$ cat src/rtl/ps2_host_tx.sv
// ----------------------------------------------------------------------------
// ps2_host_tx
//   PS/2 host-to-device transmitter. Sends one command byte to the keyboard
//   using the inhibit / request-to-send / device-clocked sequence and reports
//   the device acknowledge. Pins are open-drain: *_oe=1 pulls the line low.
//
// Ports
//   clk         system clock (CLKFREQ Hz)
//   rst         synchronous active-high reset
//   ps2clk_in   PS/2 clock pin level (asynchronous)
//   ps2data_in  PS/2 data pin level (asynchronous)
//   ps2clk_oe   1 pulls PS/2 clock low
//   ps2data_oe  1 pulls PS/2 data low
//   data        byte to send, captured when start is accepted
//   start       one-cycle request
//   busy        transfer in progress
//   done        one-cycle pulse, device acknowledged
//   error       one-cycle pulse, no acknowledge or timeout
// ----------------------------------------------------------------------------
module ps2_host_tx #(
    parameter int CLKFREQ    = 25000000,
    parameter int INHIBIT_US = 100,
    parameter int TIMEOUT_MS = 20
) (
    input  logic       clk,
    input  logic       rst,
    input  logic       ps2clk_in,
    input  logic       ps2data_in,
    output logic       ps2clk_oe,
    output logic       ps2data_oe,
    input  logic [7:0] data,
    input  logic       start,
    output logic       busy,
    output logic       done,
    output logic       error
);

    localparam int INHIBIT_CYCLES = CLKFREQ / 1000000 * INHIBIT_US;
    localparam int TIMEOUT_CYCLES = CLKFREQ / 1000 * TIMEOUT_MS;
    localparam int ICW = (INHIBIT_CYCLES > 1) ? $clog2(INHIBIT_CYCLES) : 1;
    localparam int TCW = (TIMEOUT_CYCLES > 1) ? $clog2(TIMEOUT_CYCLES) : 1;
    localparam logic [ICW-1:0] IC_LAST = ICW'(INHIBIT_CYCLES - 1);
    localparam logic [ICW-1:0] IC_PRE  = ICW'(INHIBIT_CYCLES - 2);
    localparam logic [TCW-1:0] TO_LAST = TCW'(TIMEOUT_CYCLES - 1);

    typedef enum logic [2:0] {
        S_IDLE,
        S_INHIBIT,
        S_RTS,
        S_BITS,
        S_ACK,
        S_WAITIDLE
    } state_t;

    // ------------------------------------------------------------------
    // Input conditioning: index 0 = clock pin, index 1 = data pin.
    // The filter output moves only when the current synchronized sample and
    // the three before it all agree, so pulses shorter than 4 cycles vanish.
    // ------------------------------------------------------------------
    logic [1:0]      w_pin;
    logic [1:0]      r_sync0, r_sync1;
    logic [1:0][2:0] r_hist;
    logic [1:0]      r_filt;
    logic            r_clk_filt_d;
    logic            w_clk_fall;

    assign w_pin = {ps2data_in, ps2clk_in};

    always_ff @(posedge clk) begin
        if (rst) begin
            r_sync0      <= '1;
            r_sync1      <= '1;
            r_hist       <= '1;
            r_filt       <= '1;
            r_clk_filt_d <= 1'b1;
        end else begin
            r_sync0 <= w_pin;
            r_sync1 <= r_sync0;
            for (int i = 0; i < 2; i++) begin
                r_hist[i] <= {r_hist[i][1:0], r_sync1[i]};
                if (r_hist[i] == {3{r_sync1[i]}})
                    r_filt[i] <= r_sync1[i];
            end
            r_clk_filt_d <= r_filt[0];
        end
    end

    assign w_clk_fall = r_clk_filt_d & ~r_filt[0];

    // ------------------------------------------------------------------
    // FSM
    // ------------------------------------------------------------------
    state_t          r_state, w_state;
    logic [ICW-1:0]  r_icnt, w_icnt;
    logic [TCW-1:0]  r_tmo, w_tmo;
    logic [9:0]      r_shift, w_shift;
    logic [3:0]      r_bitcnt, w_bitcnt;
    logic            r_data_oe, w_data_oe;
    logic            r_nack, w_nack;
    logic            r_done, w_done;
    logic            r_error, w_error;
    logic            w_busy;
    logic            w_timed;

    // busy also covers the done/error pulse cycle, so a start coinciding
    // with the pulse is ignored.
    assign w_busy  = (r_state != S_IDLE) | r_done | r_error;
    // Timeout window runs from clock release to the end of the transfer.
    assign w_timed = (r_state == S_RTS) || (r_state == S_BITS) ||
                     (r_state == S_ACK) || (r_state == S_WAITIDLE);

    always_ff @(posedge clk) begin
        if (rst) begin
            r_state   <= S_IDLE;
            r_icnt    <= '0;
            r_tmo     <= '0;
            r_shift   <= '1;
            r_bitcnt  <= '0;
            r_data_oe <= 1'b0;
            r_nack    <= 1'b0;
            r_done    <= 1'b0;
            r_error   <= 1'b0;
        end else begin
            r_state   <= w_state;
            r_icnt    <= w_icnt;
            r_tmo     <= w_tmo;
            r_shift   <= w_shift;
            r_bitcnt  <= w_bitcnt;
            r_data_oe <= w_data_oe;
            r_nack    <= w_nack;
            r_done    <= w_done;
            r_error   <= w_error;
        end
    end

    always_comb begin
        w_state   = r_state;
        w_icnt    = r_icnt;
        w_tmo     = w_timed ? TCW'(r_tmo + 1'b1) : '0;
        w_shift   = r_shift;
        w_bitcnt  = r_bitcnt;
        w_data_oe = r_data_oe;
        w_nack    = r_nack;
        w_done    = 1'b0;
        w_error   = 1'b0;

        case (r_state)
            S_IDLE: begin
                w_data_oe = 1'b0;
                if (start && !w_busy) begin
                    // stop, odd parity, data LSB first out of bit 0
                    w_shift  = {1'b1, ~^data, data};
                    w_icnt   = '0;
                    w_bitcnt = '0;
                    w_state  = S_INHIBIT;
                end
            end
            S_INHIBIT: begin
                w_icnt = ICW'(r_icnt + 1'b1);
                // Start bit goes low on the last inhibit cycle so data is
                // already low when the clock is released.
                if (r_icnt == IC_PRE)
                    w_data_oe = 1'b1;
                if (r_icnt == IC_LAST)
                    w_state = S_RTS;
            end
            S_RTS: begin
                w_state = S_BITS;
            end
            S_BITS: begin
                if (w_clk_fall) begin
                    w_data_oe = ~r_shift[0];
                    w_shift   = {1'b1, r_shift[9:1]};
                    w_bitcnt  = r_bitcnt + 4'd1;
                    // 10th edge presents the stop bit (line released)
                    if (r_bitcnt == 4'd9)
                        w_state = S_ACK;
                end
            end
            S_ACK: begin
                if (w_clk_fall) begin
                    w_nack  = r_filt[1];
                    w_state = S_WAITIDLE;
                end
            end
            S_WAITIDLE: begin
                if (r_filt[0] && r_filt[1]) begin
                    w_done  = ~r_nack;
                    w_error = r_nack;
                    w_state = S_IDLE;
                end
            end
            default: begin
                w_data_oe = 1'b0;
                w_state   = S_IDLE;
            end
        endcase

        if (w_timed && (r_tmo == TO_LAST)) begin
            w_data_oe = 1'b0;
            w_done    = 1'b0;
            w_error   = 1'b1;
            w_state   = S_IDLE;
        end
    end

    assign ps2clk_oe  = (r_state == S_INHIBIT);
    assign ps2data_oe = r_data_oe;
    assign busy       = w_busy;
    assign done       = r_done;
    assign error      = r_error;

endmodule

$ cat config.mk
export PLATFORM = ihp-sg13g2
export DESIGN_NAME = ps2_host_tx
export DESIGN_NICKNAME = d
export VERILOG_FILES = /design/src/rtl/ps2_host_tx.sv
export SDC_FILE = /design/constraint.sdc
export NUM_CORES = 1
export LEC_CHECK = 0
export BUFFER_PORTS_ARGS = -buffer_cell sg13g2_buf_2
export CORE_MARGIN = 18
export CORE_UTILIZATION = 30
export DETAILED_ROUTE_END_ITERATION = 7
export PLACE_DENSITY = 0.52
export SLEW_MARGIN = 15
export SYNTH_ARGS = -nofsm -noshare
export SYNTH_HDL_FRONTEND = slang
export SYNTH_SLANG_ARGS = --single-unit
$ cat constraint.sdc
create_clock -name clk -period 1 [get_ports clk]
set_input_delay 0.1 -clock clk [delete_from_list [all_inputs] [get_ports clk]]
set_output_delay 0.1 -clock clk [all_outputs]
set_load 0.05 [all_outputs]
-- Word-level counts from Yosys, hierarchy flattened
Index checks and enable logic that the tools add are counted.
- $add $sub $neg: 3
- equal/unequal tests: 18
- multiplexer cells: 21
- bitwise operators: 10
- reduce and logical (&&, ||, !) cells: 21
- operators by type and width (cell ; count):
    == test 12 bit, second input constant ; 2
    case mux 12 bit (2 select lines) ; 1
    two-way mux 10 bit ; 2
    case mux 10 bit (2 select lines) ; 1
    adder 19 x 1 -> 19 bit, second input constant ; 1
    == test 19 bit, second input constant ; 1
    two-way mux 3 bit ; 6
    case mux 3 bit (6 select lines) ; 1
    adder 12 x 1 -> 12 bit, second input constant ; 1
    two-way mux 12 bit ; 1
    two-way mux 4 bit ; 2
    != test 2 x 1 -> 1 bit, second input constant ; 4
    case mux 4 bit (2 select lines) ; 1
    XNOR reduction 8 bit ; 1
    NOT 1 bit ; 7
    == test 3 x 2 -> 1 bit, second input constant ; 2
    == test 3 bit ; 2
    == test 3 bit, second input constant ; 2
    != test 2 bit, second input constant ; 3
    AND reduction 3 bit ; 2
    AND reduction 6 bit ; 1
    two-way mux 1 bit ; 5
    adder 4 x 1 -> 4 bit, second input constant ; 1
    == test 4 bit, second input constant ; 1
    other kinds (14) ; 22
- flip-flop bits (word level): 65
- bits of input ports: 13
- output and inout port bits: 5
- logic and storage cells: 89

-- Logic depth before layout (Yosys ltp)
Gate-level depths: netlist of the first run.
- word-level depth: 7
- mapped depth: 7
- depth with buffers taken out: 6

-- Worst setup path before layout of the first run
Ideal clock, no wire load.
- path kind: register to register
- start: reg r_state[1]
- end: reg r_icnt[5]
- library setup time: 126 ps
- arrival: 1007 ps
- data required time: 874 ps
- slack: -133 ps
- cell stages (with the launch flop): 7
- buffers on the path: 0
- clock period less this slack: 1133 ps
- cell sequence: dfrbpq_1 nor2_1 nand2_1 inv_2 nor2_2 o21ai_1 a21oi_1
- elaborated cells on any way between the ends: 11
- classes of those cells: eq/ne: 2; mux: 1; bitwise: 2; reduce/logical: 6
- RTL lines (element ; RTL line ; RTL):
    start, declared ; 93 ; state_t r_state, w_state;
    start signal, assigned ; 124 ; r_state <= w_state;
    == test 3 x 1 -> 1 bit (*) ; - ;
    via ps2clk_oe ; 29 ; output logic ps2clk_oe,
    nonzero test 2 bit (no source line) ; - ;
    AND reduction 2 bit (no source line) ; - ;
    end signal, assigned ; 125 ; r_icnt <= w_icnt;
    end, declared ; 94 ; logic [ICW-1:0] r_icnt, w_icnt;
Mark *: on every way through the listed nets, which the timed path passes. The rest lies on a longest branch.
A chain may end at the register's enable or synchronous reset.

-- Worst setup path after layout of the first run
- start: reg r_state[1]
- end: out ps2clk_oe
- cells in the longest elaborated chain, start to end: 1
- RTL lines (element ; RTL line ; RTL):
    == test 3 x 1 -> 1 bit ; 207 ; assign ps2clk_oe = (r_state == S_INHIBIT);
    end, declared ; 29 ;
Every way passes these cells.

==> results of run 1 <==
## through the flow
step	TNS (ns)	setup slack [ns]	hold WS, ns	instance area (sq um)
after floorplan	-0.308	-0.0782	0.205	6200
after detailed placement	-1.66	-0.180	0.267	6860
final	-1.16	-0.107	0.112	8110
after CTS	-0.771	-0.0897	0.0854	7920
after global placement	-1.43	-0.165	0.266	6860
after global routing	-4.29	-0.185	0.111	8110
## where the power goes
| group | total, uW | switching (uW) | internal [uW] |
|---|---|---|---|
| clock | 2110 | 753 | 1360 |
| combinational | 410 | 203 | 206 |
| sequential | 3450 | 18.2 | 3440 |
## worst max-delay path by stage
stage	to	slack [ns]	cells past startpoint
finish	ps2clk_oe	-0.11	7
global route	ps2clk_oe	-0.19	7
CTS	error$_SDFF_PP0_	-0.09	6
detailed placement	done$_SDFF_PP0_	-0.18	6
global placement	done$_SDFF_PP0_	-0.17	6
floorplan	r_icnt[11]$_SDFFE_PP0P_	-0.08	5
## state kept, by name (all words and copies together) (netlist names), 2 cells and up
register,flops
r_state,3
r_sync0,2
r_sync1,2
r_filt,2
r_tmo,19
r_icnt,12
r_bitcnt,4
r_shift,9
r_hist,6
## cell type report
cell class | instances | area, sq um | area share (%)
clock buffer | 31 | 494 | 6.09
inverter | 11 | 72.6 | 0.895
multi-input combinational | 238 | 2550 | 31.4
sequential | 64 | 3150 | 38.9
tie | 64 | 464 | 5.73
timing repair buffer | 132 | 1380 | 17.0
## kinds of logic after synthesis
kind of cell | share of synthesized area (%)
multiplexers | 1.27
flip-flops | 55.0
XOR/XNOR | 7.89
AND/OR/NAND/NOR | 25.3
AO/OA/AOI/OAI | 7.57
buffers and inverters | 2.90
other | 0.127
## layout by cell type (no fill, tap or decap), types with 4 or more instances in the layout
cell type	synthesis	layout
and2_1	9	9
xnor2_1	15	15
inv_1	10	10
nand2_2	0	9
a221oi_1	10	10
nand2_1	35	26
nand4_1	8	8
tiehi	1	64
nand2b_1	5	5
dlygate4sd3_1	0	11
o21ai_1	10	10
buf_2	5	32
nor2_2	1	10
mux2_1	4	4
or2_1	16	15
nor2b_1	7	4
buf_8	0	27
dfrbpq_1	64	54
buf_1	8	89
dfrbpq_2	0	10
nor4_2	1	4
or3_1	4	4
nor2_1	38	29
a21oi_1	19	16
nor3_1	7	4
xor2_1	16	16
nand3_1	16	16
## layer usage
layer	up-vias	track usage (%)	wire length [um]
Metal2	1118	11.0	5180
Metal3	18	7.45	4210
Metal4	0	0	58
Metal1	1521	-	-
Metal5	-	0	0
## worst min-delay path: stages
cell      delay (ns)
buf_2           0.06
nand2_1         0.04
a221oi_1        0.09
nand3_1         0.05
a21oi_1         0.06
## timing repair
| action | 4_1_cts | 5_1_grt |
|---|---|---|
| hold buffers | 11 | 0 |
| setup endpoints to repair | 44 | 51 |
| resized for setup | 42 | 27 |
| hold endpoints to repair | 11 | 0 |
| pin swaps | 18 | 18 |
| setup buffers | 20 | 11 |
==> impl_metrics.py, run 1 <==
metrics = {
    "min_path": {
        "min_path_type": "input port to flop",
        "hold_end": "r_state[0]$_SDFFE_PP0P_",
        "hold_depth": 5,
        "min-delay-start": "start",
    },
    "critical_path": {
        "cp-end-kind": "primary output",
        "r2r-start": "r_state[1]$_SDFFE_PP0P_",
        "crit_arrival_ns": 1.01,
        "crit_top_cell": "buf_16",
        "path_buf_inv": 5,
        "crit_type": "flop to primary output",
        "slowest_stage": "dfrbpq_2",
        "worst-r2r-setup-slack_ns": -0.10,
        "crit_chain": "nor2_2, buf_1, nand2_2, buf_8, inv_8, buf_16, buf_16",
        "critPathTopFamily": "buffers and inverters",
        "crit_start": "r_state[1]$_SDFFE_PP0P_",
        "cp_slowest_stage_delay_ns": 0.21,
        "start_kind": "flop",
        "cp_max_fo": 4,
        "worst-endpoint-required_ns": 0.90,
        "reg2regPathDepth": 8,
        "timing.rr.end": "r_icnt[1]$_SDFFE_PP0P_",
    },
    "clock_tree": {
        "cts_buffer_depth": 2,
        "cts_root_buffer": "buf_4",
        "clkTransAtPathRegs_ns": 0.03,
        "cts_sinks": 64,
        "worstSkewPairLatency_ns": 0.33,
        "cts_buffers": 17,
        "htreeDepth": 4,
        "cts_tree": "done",
    },
    "route": {
        "totalWireLength_um": 9450,
        "routed-via-count": 2657,
        "routedWlPerCell_um": 17.5,
        "first_pass_iters": 4,
        "drtIter0Drc": 97,
        "drc": 0,
        "drtAntennaViolNets": 0,
        "via_per_inst": 4.92,
    },
    "place": {
        "io_buffer_count": 17,
        "place_congestion": 0.468,
        "dp_hpwl_um": 6630,
        "dp_cells": 471,
    },
    "floorplan": {
        "core_area_sq_um": 18700,
        "initial_core_util_pct": 30.5,
        "ioPinCount": 18,
        "tapCellCount": 0,
        "die_area_sq_um": 30200,
        "die_y_um": 174,
        "die_w_um": 174,
        "rows": 36,
    },
    "power_and_ir_drop": {
        "p_per_area_nw_per_um2": 737,
        "power_uw": 5980,
        "ir_worst_vdd_mv": 10.4,
        "p_leak_uw": 0.700,
    },
    "synthesis": {
        "synth_cell_types": 32,
        "yosysMostFrequentCell": "dfrbpq_1",
        "netlist_top_cells_count": "64 x dfrbpq_1, 38 x nor2_1, 35 x nand2_1",
        "synth_area_per_cell_sq_um": 17.4,
        "yosys.area.top_type": "dfrbpq_1",
        "ys.flop_type": "dfrbpq_1",
        "synth_area_sq_um": 5700,
        "ys_seq_area_share_pct": 55.0,
        "ys_ff_latch": 64,
        "syn_inst": 327,
        "yosysTopAreaCellShare_pct": 55.0,
        "synth_area_leaders": "dfrbpq_1 55%, nor2_1 4.8%, nand2_1 4.5%",
        "synth_warnings": 1,
    },
    "grt": {
        "track_usage_pct": 4.51,
        "grt_pass1_wl_um": 16100,
        "grt_antenna_before_repair": 0,
        "grt_pass1_vias": 2810,
        "grt_max_degree": 17,
        "overflow": 0,
    },
    "timing": {
        "fmax_mhz": 904,
        "rsz0062_at_grt": "yes",
        "skew_ns": 0.00365,
        "slew_viol_final": 0,
        "finalCritPeriodShare_pct": 111,
        "hold_viol": 0,
        "period_needed_ns": 1.11,
        "slew_headroom_pct": 92.5,
        "worst_slack_ns": -0.107,
        "finalSetupViolCount": 30,
        "drv_fanout": 1,
        "worstMarginPinSlew_ns": 0.188,
    },
    "flow_run": {
        "maxCapViolCount": 0,
    },
    "final_layout": {
        "fillers": 1168,
        "antenna_cells": 0,
        "syn2layout_area_growth_pct": 42.2,
        "finalNonFillerCells": 540,
        "drive_gt1_share_pct": 20.6,
        "utilization_pct": 43.4,
        "finalNetCount": 541,
    },
    "outcome": {
        "violations": "max-fanout violations, negative setup slack",
        "status": "complete, but fails checks",
    },
}
Note: power is estimated with default switching activity, not from simulation.
==> run 2: changes to the inputs <==
--- a/config.mk
+++ b/config.mk
@@ -7,9 +7,9 @@
 export LEC_CHECK = 0
 export BUFFER_PORTS_ARGS = -buffer_cell sg13g2_buf_2
 export CORE_MARGIN = 18
-export CORE_UTILIZATION = 30
+export CORE_UTILIZATION = 54
 export DETAILED_ROUTE_END_ITERATION = 7
-export PLACE_DENSITY = 0.52
+export PLACE_DENSITY = 0.82
 export SLEW_MARGIN = 15
 export SYNTH_ARGS = -nofsm -noshare
 export SYNTH_HDL_FRONTEND = slang
==> run 2 against run 1 <==
  * The run still ends with max-fanout violations, negative setup slack unresolved
  * Setup slack got worse by 0.11 ns
  * Utilization increased by 39 points
  * Cell area increased by 2.7%
  * Clock power increased by 3%
  * Critical path type is now flop to flop
  * Largest power group unchanged
==> impl_metrics.py, run 2 (synthesized netlist as in run 1, its figures left out) <==
metrics = {
    "outcome": {
        "status": "complete, but fails checks",
        "violations": "max-fanout violations, negative setup slack",
    },
    "clock_tree": {
        "cts_root_buffer": "buf_4",
        "cts_tree": "done",
        "cts_buffer_depth": 2,
        "worstSkewPairLatency_ns": 0.34,
        "cts_sinks": 64,
        "htreeDepth": 4,
        "cts_buffers": 17,
        "clkTransAtPathRegs_ns": 0.03,
    },
    "critical_path": {
        "crit_chain": "buf_2, xnor2_1, nor4_2, nand4_1, buf_1, buf_1, a21oi_2",
        "worst-r2r-setup-slack_ns": -0.21,
        "crit_arrival_ns": 1.42,
        "cp_max_fo": 5,
        "start_kind": "flop",
        "cp_slowest_stage_delay_ns": 0.21,
        "crit_type": "flop to flop",
        "reg2regPathDepth": 7,
        "slowest_stage": "dfrbpq_2",
        "worst-endpoint-required_ns": 1.20,
        "crit_top_cell": "buf_1",
        "cp-end-kind": "flop",
    },
    "grt": {
        "grt.busiest_layer": "Metal2",
        "grt_pass1_wl_um": 18200,
        "use_metal3_pct": 11.4,
        "grt_antenna_before_repair": 0,
        "use_metal2_pct": 23.0,
        "overflow": 0,
        "track_usage_pct": 8.52,
        "grt_pass1_vias": 3021,
        "grt_max_degree": 17,
        "grtUsagemetal4_pct": 1.34,
    },
    "route": {
        "totalWireLength_um": 13600,
        "routed-via-count": 3202,
        "via_per_inst": 5.92,
        "first_pass_iters": 4,
        "drtAntennaViolNets": 0,
        "routedWlPerCell_um": 25.1,
        "drtIter0Drc": 265,
        "drc": 0,
    },
    "final_layout": {
        "reg_top3": "r_tmo: 19 flops, r_icnt: 12 flops, r_shift: 9 flops",
        "syn2layout_area_growth_pct": 46.1,
        "finalNetCount": 541,
        "final_common_cell": "buf_1",
        "largest_reg_flops": 19,
        "drive_gt1_share_pct": 24.6,
        "final_cell_mix": "84 x buf_1, 64 x tiehi, 55 x dfrbpq_1, 31 x buf_8, 31 x buf_2",
        "largest-register": "r_tmo",
        "antenna_cells": 0,
        "fin_area_sq_um": 8330,
    },
    "timing": {
        "finalSetupViolCount": 52,
        "rsz0062_at_grt": "yes",
        "totalNegativeSetupSlack_ns": -5.29,
        "slew_headroom_pct": 91.9,
        "worst_slack_ns": -0.214,
        "slew_viol_final": 0,
        "finalCritPeriodShare_pct": 121,
        "drv_fanout": 1,
        "worstMarginPinSlew_ns": 0.202,
        "fmax_mhz": 824,
        "skew_ns": 0.00648,
        "hold_viol": 0,
        "period_needed_ns": 1.21,
    },
    "floorplan": {
        "rows": 26,
        "die_y_um": 139,
        "die_w_um": 139,
        "tapCellCount": 0,
        "die_area_sq_um": 19300,
        "core_area_sq_um": 10000,
        "ioPinCount": 18,
        "initial_core_util_pct": 56.8,
    },
    "place": {
        "io_buffer_count": 17,
        "pre_cts_ws_ns": -0.133,
        "dpl_cell_area_sq_um": 6790,
        "dp_hpwl_um": 6930,
        "place_congestion": 0.494,
    },
    "power_and_ir_drop": {
        "power_uw": 6120,
        "ir_worst_vdd_mv": 10.2,
        "p_per_area_nw_per_um2": 735,
        "p_leak_uw": 0.188,
    },
    "flow_run": {
        "maxCapViolCount": 0,
    },
    "min_path": {
        "min_path_type": "input port to flop",
        "hold_depth": 3,
    },
}
-- run 2: through the flow --
stage / utilization, % / hold WS (ns) / cells
2_1_floorplan: - / 0.205 / 390
3_3_place_gp: 67.6 / 0.265 / 463
3_5_place_dp: 67.6 / 0.273 / 463
4_1_cts: 78.5 / 0.0266 / 528
5_1_grt: 82.9 / 0.0637 / 541
6_report: 82.9 / 0.0698 / 541
-- run 2: critical path: cells and delay by family, from the launching register on --
family                    cells  cell delay [ns]
xor gates and xnor gates      1             0.13
and+or+nand+nor               2             0.38
DFF                           1             0.21
AOI/OAI and AO/OA             1             0.07
buffers and inverters         3             0.29
-- run 2: cell type report --
class / count / area, sq um
Tie cell: 64 / 464
Sequential cell: 64 / 3150
Multi-Input combinational cell: 238 / 2620
Clock buffer: 32 / 501
Fill cell: 301 / 1720
Timing Repair Buffer: 132 / 1520
Inverter: 11 / 72.6
-- run 2: power by group --
group	total, uW	switching, uW	internal (uW)
sequential	3460	24.3	3430
clock	2180	807	1370
combinational	483	244	240
-- run 2: per-layer routing --
metal,wire length (um),part of all wire (%)
Metal4,1370,10
Metal5,5,0.037
Metal2,7150,53
Metal3,5060,37
-- run 2: final timing paths --
check                          start                endpoint
max          r_state[1]$_SDFFE_PP0P_        error$_SDFF_PP0_
min                              rst  r_filt[0]$_SDFFE_PP1P_
max reg2reg  r_state[1]$_SDFFE_PP0P_        error$_SDFF_PP0_
min reg2reg    r_sync0[0]$_SDFF_PP1_   r_sync1[0]$_SDFF_PP1_
-- run 2: repair_timing --
action,CTS,global route
hold buffers,10,0
pin swaps,24,32
setup buffers,25,18
endpoints found under the hold margin,10,0
endpoints found under the setup margin,51,52
cloned,0,0
gates resized for setup,37,60
==> run 3: changes to the inputs <==
--- a/config.mk
+++ b/config.mk
@@ -6,6 +6,7 @@
 export NUM_CORES = 1
 export LEC_CHECK = 0
 export BUFFER_PORTS_ARGS = -buffer_cell sg13g2_buf_2
+export CORE_ASPECT_RATIO = 0.5
 export CORE_MARGIN = 18
 export CORE_UTILIZATION = 54
 export DETAILED_ROUTE_END_ITERATION = 7
==> run 3 against run 2 <==
  * The flow still finishes with violations (max-fanout violations, negative setup slack)
  * Global-route usage up 1.2 points
  * Sequential power is essentially flat
  * Total power increased by 24%
  * Count of clock-buffer cells in the layout unchanged
  * Hold slack got worse by 0.025 ns
  * Sequential cell count is the same
  * Critical endpoint is now r_tmo[10]$_SDFF_PP0_
  * Largest cell class unchanged
==> impl_metrics.py, run 3 (synthesized netlist as in run 1, its figures left out) <==
metrics = {
    "floorplan": {
        "die_w_um": 181,
        "core_area_sq_um": 9860,
        "tapCellCount": 0,
        "rows": 18,
        "initial_core_util_pct": 57.8,
        "die_area_sq_um": 19700,
        "die_y_um": 109,
        "ioPinCount": 18,
    },
    "final_layout": {
        "reg_top3": "r_tmo: 19 flops, r_icnt: 12 flops, r_shift: 9 flops",
        "largest-register": "r_tmo",
        "final_common_cell": "buf_1",
        "multi_input_area_sq_um": 2640,
        "drive_gt1_share_pct": 27.3,
        "fillers": 241,
        "finalNetCount": 532,
        "finalNonFillerCells": 532,
        "final_cell_mix": "79 x buf_1, 64 x tiehi, 53 x dfrbpq_1, 33 x buf_2, 29 x nor2_1",
        "antenna_cells": 0,
        "syn2layout_area_growth_pct": 50.7,
        "largest_reg_flops": 19,
        "fin_area_sq_um": 8590,
        "regArea_sq_um": 3160,
    },
    "critical_path": {
        "cp_max_fo": 6,
        "path_depth": 6,
        "critPathCapture": "r_tmo[10]$_SDFF_PP0_",
        "timing.rr.end": "r_tmo[10]$_SDFF_PP0_",
        "crit_chain": "and4_1, and4_2, buf_8, nand3_1, xor2_1, nor2_1",
        "crit_start": "r_tmo[3]$_SDFF_PP0_",
        "worst-endpoint-required_ns": 1.16,
        "cp_slowest_stage_delay_ns": 0.26,
        "reg2regPathDepth": 6,
        "crit_type": "flop to flop",
        "path_buf_inv": 1,
        "slowest_stage": "and4_2",
        "worst-r2r-setup-slack_ns": -0.21,
        "start_kind": "flop",
        "cp-end-kind": "flop",
        "critPathTopFamily": "simple AND/OR/NAND/NOR gates",
        "r2r-start": "r_tmo[3]$_SDFF_PP0_",
        "crit_arrival_ns": 1.38,
    },
    "route": {
        "routed-via-count": 3464,
        "metal3_length_um": 5860,
        "drc": 0,
        "first_pass_iters": 4,
        "routedWlPerCell_um": 31.2,
        "drtIter0Drc": 460,
        "via_per_inst": 6.51,
        "wirelength_metal2_um": 8230,
        "totalWireLength_um": 16600,
        "drtAntennaViolNets": 0,
        "metal4_length_um": 2490,
    },
    "grt": {
        "track_usage_pct": 9.71,
        "grt_antenna_before_repair": 0,
        "grt_pass1_wl_um": 21800,
        "grt_max_degree": 17,
        "grt_pass1_vias": 3116,
        "overflow": 0,
    },
    "timing": {
        "period_needed_ns": 1.21,
        "slew_viol_final": 0,
        "rsz0062_at_grt": "yes",
        "worst_slack_ns": -0.214,
        "finalCritPeriodShare_pct": 121,
        "worstMarginPinSlew_ns": 0.228,
        "skew_ns": 0.00706,
        "fmax_mhz": 823,
        "hold_viol": 0,
        "drv_fanout": 1,
        "slew_headroom_pct": 90.9,
        "finalSetupViolCount": 52,
    },
    "min_path": {
        "hold_depth": 3,
        "min_path_type": "input port to flop",
    },
    "clock_tree": {
        "clkTransAtPathRegs_ns": 0.03,
        "cts_buffers": 17,
        "cts_sinks": 64,
        "cts_tree": "done",
        "cts_buffer_depth": 2,
        "cts_root_buffer": "buf_8",
        "worstSkewPairLatency_ns": 0.30,
        "htreeDepth": 4,
    },
    "outcome": {
        "status": "complete, but fails checks",
        "violations": "max-fanout violations, negative setup slack",
    },
    "power_and_ir_drop": {
        "p_leak_uw": 0.175,
        "power_uw": 7590,
        "ir_worst_vdd_mv": 11.2,
        "p_per_area_nw_per_um2": 883,
    },
    "place": {
        "dpl_cell_area_sq_um": 6760,
        "place_congestion": 0.444,
        "dp_hpwl_um": 6980,
        "io_buffer_count": 17,
        "dp_cells": 460,
        "pre_cts_ws_ns": -0.0980,
    },
    "flow_run": {
        "maxCapViolCount": 0,
    },
}
[run 3: cell types whose count changed in the layout (fill, tap and decap cells not counted), moves of 2 or more]
cell,before,now
dfrbpq_2,9,11
dfrbpq_1,55,53
dlygate4sd3_1,10,2
buf_8,31,19
buf_16,4,19
buf_2,31,33
buf_1,84,79
[run 3: area by class of cell]
type,instances,area share (%)
Tie cell,64,5.41
Timing Repair Buffer,123,16.3
Inverter,11,0.866
Sequential cell,64,36.7
Clock buffer,32,9.99
Multi-Input combinational cell,238,30.7
[run 3: worst min-delay path by stage]
stage / slack, ns / endpoint / from
floorplan: 0.21 / r_sync0[0]$_SDFF_PP1_ / ps2clk_in
global placement: 0.26 / done$_SDFF_PP0_ / r_nack$_SDFFE_PP0P_
detailed placement: 0.27 / done$_SDFF_PP0_ / r_nack$_SDFFE_PP0P_
CTS: 0.02 / r_shift[2]$_SDFFE_PP1P_ / data[2]
global route: 0.04 / r_shift[1]$_SDFFE_PP1P_ / data[1]
finish: 0.04 / r_shift[0]$_SDFFE_PP1P_ / data[0]
[run 3: where the power goes]
part           switching [uW]  total [uW]  internal (uW)
Sequential               27.5        3470           3440
Combinational             277         503            226
Clock                    1060        3620           2560
[run 3: repair_timing]
action                     CTS  global route
hold endpoints to repair     2             0
hold buffers                 2             0
setup endpoints to repair   45            53
setup buffers               23            18
resized for setup           61            55
pin swaps                   30            37
[run 3: worst register-to-register path, stage delays in order (launching register included)]
cell	delay, ns
dfrbpq_1	0.19
and4_1	0.19
and4_2	0.26
buf_8	0.12
nand3_1	0.12
xor2_1	0.14
nor2_1	0.08
[run 3: routing by layer]
layer / vias up / global-route usage [%] / part of all wire (%)
Metal1: 1502 / - / -
Metal4: 4 / 1.39 / 15
Metal2: 1614 / 27.6 / 50
Metal3: 344 / 12.0 / 35
Metal5: - / 0 / 0.054
[run 3: through the flow]
step                util, %  TNS [ns]  hold slack [ns]
floorplan                 -    -0.308            0.205
global placement       68.5    -0.648            0.261
detailed placement     68.5     -1.94            0.266
CTS                    82.8     -1.05           0.0151
finish                 87.1     -5.49           0.0449
global route           87.1     -8.44           0.0353
